File: src/rtl/cic_integrator_bank.sv
// cic_integrator_bank
//   Cascade of NUM_STAGES registered integrators for the CIC decimator
//   datapath. Each stage keeps one accumulator per time-multiplexed channel.
//   Arithmetic wraps modulo 2^ACC_WIDTH, which CIC correctness depends on.
//
// Ports
//   clk            clock
//   reset_n        asynchronous active-low reset of all state
//   clear          synchronous clear of all state; beats inp_samp_str
//   inp_samp_data  signed input sample (DATA_WIDTH_INP)
//   inp_samp_str   input sample valid, one cycle per sample
//   out_samp_data  last-stage accumulator MSBs (DATA_WIDTH_OUT), held between strobes
//   out_samp_str   output valid, NUM_STAGES cycles after the input strobe
//   out_samp_chan  channel tag of the current output
module cic_integrator_bank #(
  parameter int DATA_WIDTH_INP = 16,
  parameter int DATA_WIDTH_OUT = 32,
  parameter int NUM_STAGES     = 3,
  parameter int NUM_CHANNELS   = 1,
  parameter int CHAN_WIDTH     = (NUM_CHANNELS > 1) ? $clog2(NUM_CHANNELS) : 1
) (
  input  logic                      clk,
  input  logic                      reset_n,
  input  logic                      clear,
  input  logic [DATA_WIDTH_INP-1:0] inp_samp_data,
  input  logic                      inp_samp_str,
  output logic [DATA_WIDTH_OUT-1:0] out_samp_data,
  output logic                      out_samp_str,
  output logic [CHAN_WIDTH-1:0]     out_samp_chan
);

  localparam int ACC_WIDTH = (DATA_WIDTH_INP > DATA_WIDTH_OUT) ? DATA_WIDTH_INP : DATA_WIDTH_OUT;

  typedef logic [ACC_WIDTH-1:0]  acc_t;
  typedef logic [CHAN_WIDTH-1:0] chan_t;

  chan_t chan_cnt;
  acc_t  samp_ext;

  // Per-stage, per-channel accumulators.
  acc_t  acc       [NUM_STAGES][NUM_CHANNELS];

  // Registered stage outputs (stage k lives at index k-1).
  logic  stg_valid [NUM_STAGES];
  chan_t stg_tag   [NUM_STAGES];
  acc_t  stg_val   [NUM_STAGES];

  // Inputs feeding each stage: the sample port for the first, the previous
  // stage's registers for the rest.
  logic  in_valid  [NUM_STAGES];
  chan_t in_tag    [NUM_STAGES];
  acc_t  in_val    [NUM_STAGES];

  assign samp_ext = ACC_WIDTH'($signed(inp_samp_data));

  always_comb begin
    in_valid[0] = inp_samp_str;
    in_tag[0]   = chan_cnt;
    in_val[0]   = samp_ext;
    for (int unsigned k = 1; k < NUM_STAGES; k++) begin
      in_valid[k] = stg_valid[k-1];
      in_tag[k]   = stg_tag[k-1];
      in_val[k]   = stg_val[k-1];
    end
  end

  // Input channel counter: tags each accepted strobe, wraps at NUM_CHANNELS.
  always_ff @(posedge clk or negedge reset_n) begin
    if (!reset_n) begin
      chan_cnt <= '0;
    end else if (clear) begin
      chan_cnt <= '0;
    end else if (inp_samp_str) begin
      if (chan_cnt == chan_t'(NUM_CHANNELS - 1))
        chan_cnt <= '0;
      else
        chan_cnt <= chan_cnt + chan_t'(1);
    end
  end

  // Integrator pipeline. Each stage reads its own accumulator registered on
  // the previous edge, so back-to-back updates of one channel need no bypass.
  always_ff @(posedge clk or negedge reset_n) begin
    if (!reset_n) begin
      for (int unsigned k = 0; k < NUM_STAGES; k++) begin
        stg_valid[k] <= 1'b0;
        stg_tag[k]   <= '0;
        stg_val[k]   <= '0;
        for (int unsigned c = 0; c < NUM_CHANNELS; c++)
          acc[k][c] <= '0;
      end
    end else if (clear) begin
      for (int unsigned k = 0; k < NUM_STAGES; k++) begin
        stg_valid[k] <= 1'b0;
        stg_tag[k]   <= '0;
        stg_val[k]   <= '0;
        for (int unsigned c = 0; c < NUM_CHANNELS; c++)
          acc[k][c] <= '0;
      end
    end else begin
      for (int unsigned k = 0; k < NUM_STAGES; k++) begin
        stg_valid[k] <= in_valid[k];
        if (in_valid[k]) begin
          stg_tag[k] <= in_tag[k];
          for (int unsigned c = 0; c < NUM_CHANNELS; c++) begin
            if (in_tag[k] == chan_t'(c)) begin
              acc[k][c]  <= acc[k][c] + in_val[k];
              stg_val[k] <= acc[k][c] + in_val[k];
            end
          end
        end
      end
    end
  end

  assign out_samp_data = stg_val[NUM_STAGES-1][ACC_WIDTH-1 -: DATA_WIDTH_OUT];
  assign out_samp_str  = stg_valid[NUM_STAGES-1];
  assign out_samp_chan = stg_tag[NUM_STAGES-1];

endmodule
File: config.mk
export PLATFORM = asap7
export DESIGN_NAME = cic_integrator_bank
export DESIGN_NICKNAME = d
export VERILOG_FILES = /design/src/rtl/cic_integrator_bank.sv
export SDC_FILE = /design/constraint.sdc
export NUM_CORES = 1
export LEC_CHECK = 0
export ABC_AREA = 0
export BUFFER_PORTS_ARGS = -buffer_cell BUFx2_ASAP7_75t_R
export CAP_MARGIN = 15
export CORE_UTILIZATION = 50
export CORNER = TC
export DETAILED_ROUTE_END_ITERATION = 6
export GPL_TIMING_DRIVEN = 0
export PLACE_DENSITY = 0.69
export SYNTH_ARGS = -nofsm -noshare
export SYNTH_HDL_FRONTEND = slang
export SYNTH_SLANG_ARGS = --single-unit
File: constraint.sdc
# times in ps, capacitances in fF
create_clock -name clk -period 610 [get_ports clk]
set_clock_uncertainty 5 [all_clocks]
set_input_delay 122 -clock clk [delete_from_list [all_inputs] [get_ports clk]]
set_output_delay 122 -clock clk [all_outputs]
set_load 3 [all_outputs]
* After elaboration in Yosys (flattened, before gate mapping)
Cells that the tools add are included.
** Operators by class
- Add/sub/neg operators :: 4
- Multiply operators :: 0
- Divide/modulo/power cells :: 0
- Order comparisons :: 0
- Eq/ne operators :: 3
- Shift operators :: 0
- Muxes and demuxes :: 15
- Bitwise logic cells :: 0
- Reductions and logical operators :: 6
** Operator list (number)
- two-way mux 32 bit :: 6
- adder 32 bit :: 3
- two-way mux 96 bit :: 1
- two-way mux 1 bit :: 6
- two-way mux 3 bit :: 2
- != test 2 bit (second input constant) :: 3
- AND reduction 2 bit :: 3
- nonzero test 2 bit :: 3
- adder 1 bit (second input constant) :: 1
** Storage, ports and cells
- Bits in registers :: 103
- Bits in latches :: 0
- RAM bits :: 0
- ROM bits :: 0
- Bits of input ports :: 20
- Output and inout bits :: 34
- Word-level logic and storage cells :: 38
- Memories :: 0

* Longest topological paths before layout
- Depth in word-level cells :: 4
- Depth in mapped cells :: 13
- Mapped depth without buffers :: 11

* Worst setup path before layout
Ideal clock, no wire load.
- Path type :: input to register
- Start :: input port inp_samp_data[1]
- End :: register stg_val, in the netlist in_val[60]
- Library setup time :: 8.3 ps
- Data arrival time :: 434.8 ps
- Required time :: 596.7 ps
- Path slack :: 161.9 ps
- Stages on the path :: 10
- Path buffers :: 0
- Cells stage by stage :: INVx1 -> FAx1 -> MAJx2 -> MAJx2 -> AO21x1 -> AOI221x1 -> OR4x1 -> AND5x1 -> OR4x1 -> OR2x2
** On the way
- Word-level cells in the longest chain between the ends :: 4
** RTL lines
- start: declaration :: line 25 : input logic [DATA_WIDTH_INP-1:0] inp_samp_data,
- adder 32 bit :: line 108 : stg_val[k] <= acc[k][c] + in_val[k];
- two-way mux 32 bit :: line 106 : if (in_tag[k] == chan_t'(c)) begin
- two-way mux 32 bit :: line 103 : if (in_valid[k]) begin
- two-way mux 96 bit :: line 92 : end else if (clear) begin
- end signal: indexed assignment :: line 108
- end: declaration :: line 46 : acc_t stg_val [NUM_STAGES];
Every way passes these cells. The select of a mux whose other input is x is not followed.
A chain may end at the register's enable or synchronous reset.

==> flow_summary_export.csv <==
group,metric,value,unit
run_status,outcome,"finished, final reports clean",
clock_network,clockBufferDepth,2,
global_route,grt.m3_usage,24.0,%
global_route,grt_pass1_wl,6360,µm
route,wl_per_cell,2.30,µm
power_and_ir_drop,intPower,0.309,mW
power_and_ir_drop,power_switching,0.252,mW
power_and_ir_drop,p_comb_share,54.5,%
timing,fin_tns_setup,0,ps
route,viasPerCell,7.84,
global_route,use_m4,1.66,%
synth,ys_ff_latch,99,
power_and_ir_drop,power_frac_seq,25.9,%
timing,fmax,2120,MHz
clock_network,holdBufCountCts,0,
final_layout,drive_above_1_share,42.8,%
worst_setup_path,path_cells,"INVx1, NAND2x1, FAx1, MAJx2, MAJx2, AO21x1, AOI221x1, OR4x1, AND5x1, OR4x1, OR2x2",
route,drc,0,
final_layout,final_cell_mix,"BUFx2, INVx1, DFFASRHQNx1, TIEHIx1, AND3x1",
final_layout,nets,1674,
final_layout,final_common_cell,"BUFx2",
timing,finalCritPeriodShare,77.3,%
floorplan,io_pins,54,
timing,setup_viol_count_final,0,
floorplan,rows,70,
final_layout,syn2layout_area_growth,7.94,%
worst_setup_path,critPathLaunch,"in_val[32]$_DFFE_PN0P_",
timing,hold_viol,0,
route,drtAntennaViolNets,0,
global_route,busiest_layer,"M2",
timing,holdWs,44.7,ps
place,place_hpwl,3360,µm
clock_network,cts-resized-gates,0,
worst_setup_path,crit_type,"reg2reg",
floorplan,fp.dieH,21.0,µm
clock_network,numClockSinks,99,
power_and_ir_drop,switching_share,44.9,%
worst_setup_path,end_kind,"flop",
floorplan,start_util,50.5,%
timing,setup_ws,139,ps
synth,ys_types,50,
worst_setup_path,cp-start-kind,"flop",
route,drt-initial-drc-count,282,
synth,yosysSeqAreaShare,20.8,%
worst_hold_path,worst_hold_path_type,"in2async",
clock_network,root_buffer,"BUFx4",
global_route,grt_pass1_vias,12600,
floorplan,die-area,442,µm²
worst_setup_path,r2r-start,"in_val[32]$_DFFE_PN0P_",
worst_setup_path,slowest_delay,89,ps
worst_setup_path,cp.required,673,ps
worst_setup_path,reg2regPathDepth,11,
route,firstDrtPassIters,4,
clock_network,post-cts-setup-buffer-count,0,
global_route,grt.total_usage,11.4,%
power_and_ir_drop,p_clk_share,19.6,%
power_and_ir_drop,powerDensity,2870,mW/mm²
floorplan,core_area,358,µm²
global_route,grt.overflow.total,0,
global_route,use_m2,26.9,%
synth,async_reset_ff_share,100,%
floorplan,die_w,21.0,µm
place,port-buffer-count,49,
worst_setup_path,cp_slowest_cell,"DFFASRHQNx1",
worst_setup_path,crit_arrival,534,ps
route,wl,4130,µm
place,dp_slack,112,ps
clock_network,htree_levels,3,
timing,grt_setup_unrepaired,"false",
clock_network,insertion_delay,72,ps
synth,syn-instance-count,1491,
timing,drv_slew,0,
power_and_ir_drop,p_leak,176,nW
clock_network,cts_tree,"done",
power_and_ir_drop,peakVddDrop,0.00138,V
clock_network,cts_buffers,9,
run,cap_violations,0,
timing,tightest_slew,91.1,ps
synth,avgSynthCellArea,0.121,µm²
synth,yosys_warnings,1,
synth,synth_area,181,µm²
timing,min_period,471,ps
place,gp_congestion,0.568,
global_route,grt_max_degree,44,
clock_network,path_clk_slew,32,ps
final_layout,antennaDiodeCount,0,
route,num_vias,14100,
timing,max_slew_margin,71.5,%
worst_setup_path,cp_max_fo,7,
synth,synth-main-ff-cell,"DFFASRHQNx1",
-- cell families (layout without fill, tap and decap cells) --
family / Yosys count / in the layout / synth area share, %
other: 2 / 100 / 0.0484
DFF: 99 / 99 / 20.8
adders and majority gates: 59 / 59 / 4.40
and+or+nand+nor: 552 / 552 / 28.3
AOI/OAI and AO/OA: 367 / 367 / 24.0
xor gates and xnor gates: 145 / 145 / 12.9
buffers and inverters: 267 / 334 / 9.58
-- through the flow --
step	instance area [µm²]	util (%)	std cells	total power, mW
2_1_floorplan	185	-	1589	0.411
3_3_place_gp	193	53.8	1778	0.448
3_5_place_dp	193	54.0	1780	0.452
4_1_cts	195	54.5	1796	0.561
5_1_grt	195	54.5	1796	0.581
6_report	195	54.5	1796	0.561
-- Yosys cell counts, types with 4 or more instances --
library cell,n,share of area (%)
AND2x2,83,4.0
AND3x1,90,4.4
AND4x1,38,2.1
AND5x1,14,0.90
AO21x1,67,3.2
AO221x1,15,1.2
AO22x1,7,0.51
AO31x2,4,0.52
AOI211x1,9,0.87
AOI21x1,37,2.4
BUFx2,126,5.1
BUFx3,9,0.44
BUFx6f,8,0.65
DFFASRHQNx1,99,21
INVx1,116,2.8
MAJx2,56,4.1
NAND2x1,77,3.7
NAND3x1,8,0.71
NOR2x1,35,1.7
NOR3x1,7,0.62
OA211x2,30,1.9
OA21x2,78,4.4
OA222x2,4,0.39
OA22x2,10,0.81
OA31x2,8,0.97
OAI21x1,80,5.2
OAI22x1,9,0.73
OR2x2,74,3.6
OR3x1,88,4.3
OR4x1,27,1.5
OR5x1,8,0.52
XNOR2x1,5,0.48
XNOR2x2,75,6.7
XOR2x2,64,5.7
-- power by group through the flow --
stage | combinational, mW | sequential [mW] | clock, mW
after floorplan | 0.264 | 0.147 | 0
after global placement | 0.299 | 0.149 | 0
after detailed placement | 0.303 | 0.149 | 0
after CTS | 0.304 | 0.145 | 0.112
after global routing | 0.318 | 0.146 | 0.117
final | 0.306 | 0.145 | 0.110
-- worst paths after layout --
| check | to | slack [ps] |
|---|---|---|
| max in group asynchronous | in_val[62]$_DFFE_PN0P_ | 433 |
| max reg2reg | in_val[60]$_DFFE_PN0P_ | 139 |
| min reg2reg | out_samp_data[29]$_DFFE_PN0P_ | 62 |
| max | in_val[60]$_DFFE_PN0P_ | 139 |
| min | out_samp_data[2]$_DFFE_PN0P_ | 45 |
| min in group clk | out_samp_data[29]$_DFFE_PN0P_ | 62 |
-- worst max-delay path, delay by kind of cell (launching register included) --
family	cells	cell delay (ps)
and+or+nand+nor	5	175
adders and majority gates	3	99
AOI/OAI and AO/OA	2	70
DFF	1	89
buffers and inverters	1	26
-- registers in the layout, indices dropped and copies added (netlist names) --
signal,cells
out_samp_data,32
in_valid,2
in_val,64
out_samp_str,1
-- final cells by class --
| type | instances | area (µm²) |
|---|---|---|
| Inverter | 116 | 5.07 |
| Sequential cell | 99 | 37.5 |
| Buffer | 151 | 12.2 |
| Fill cell | 2002 | 163 |
| Timing Repair Buffer | 51 | 4.34 |
| Tie cell | 100 | 4.37 |
| Clock inverter | 5 | 0.437 |
| Tap cell | 140 | 4.08 |
| Clock buffer | 11 | 1.20 |
| Multi-Input combinational cell | 1123 | 126 |
-- routing by layer --
layer,routed length (µm),vias up,share of wire [%]
M1,-,5362,-
M2,1600,7910,39
M3,2080,747,50
M4,355,60,8.6
M5,95,0,2.3
M6,0,0,0
M7,0,-,0
Note: power is estimated with default switching activity, not from simulation.
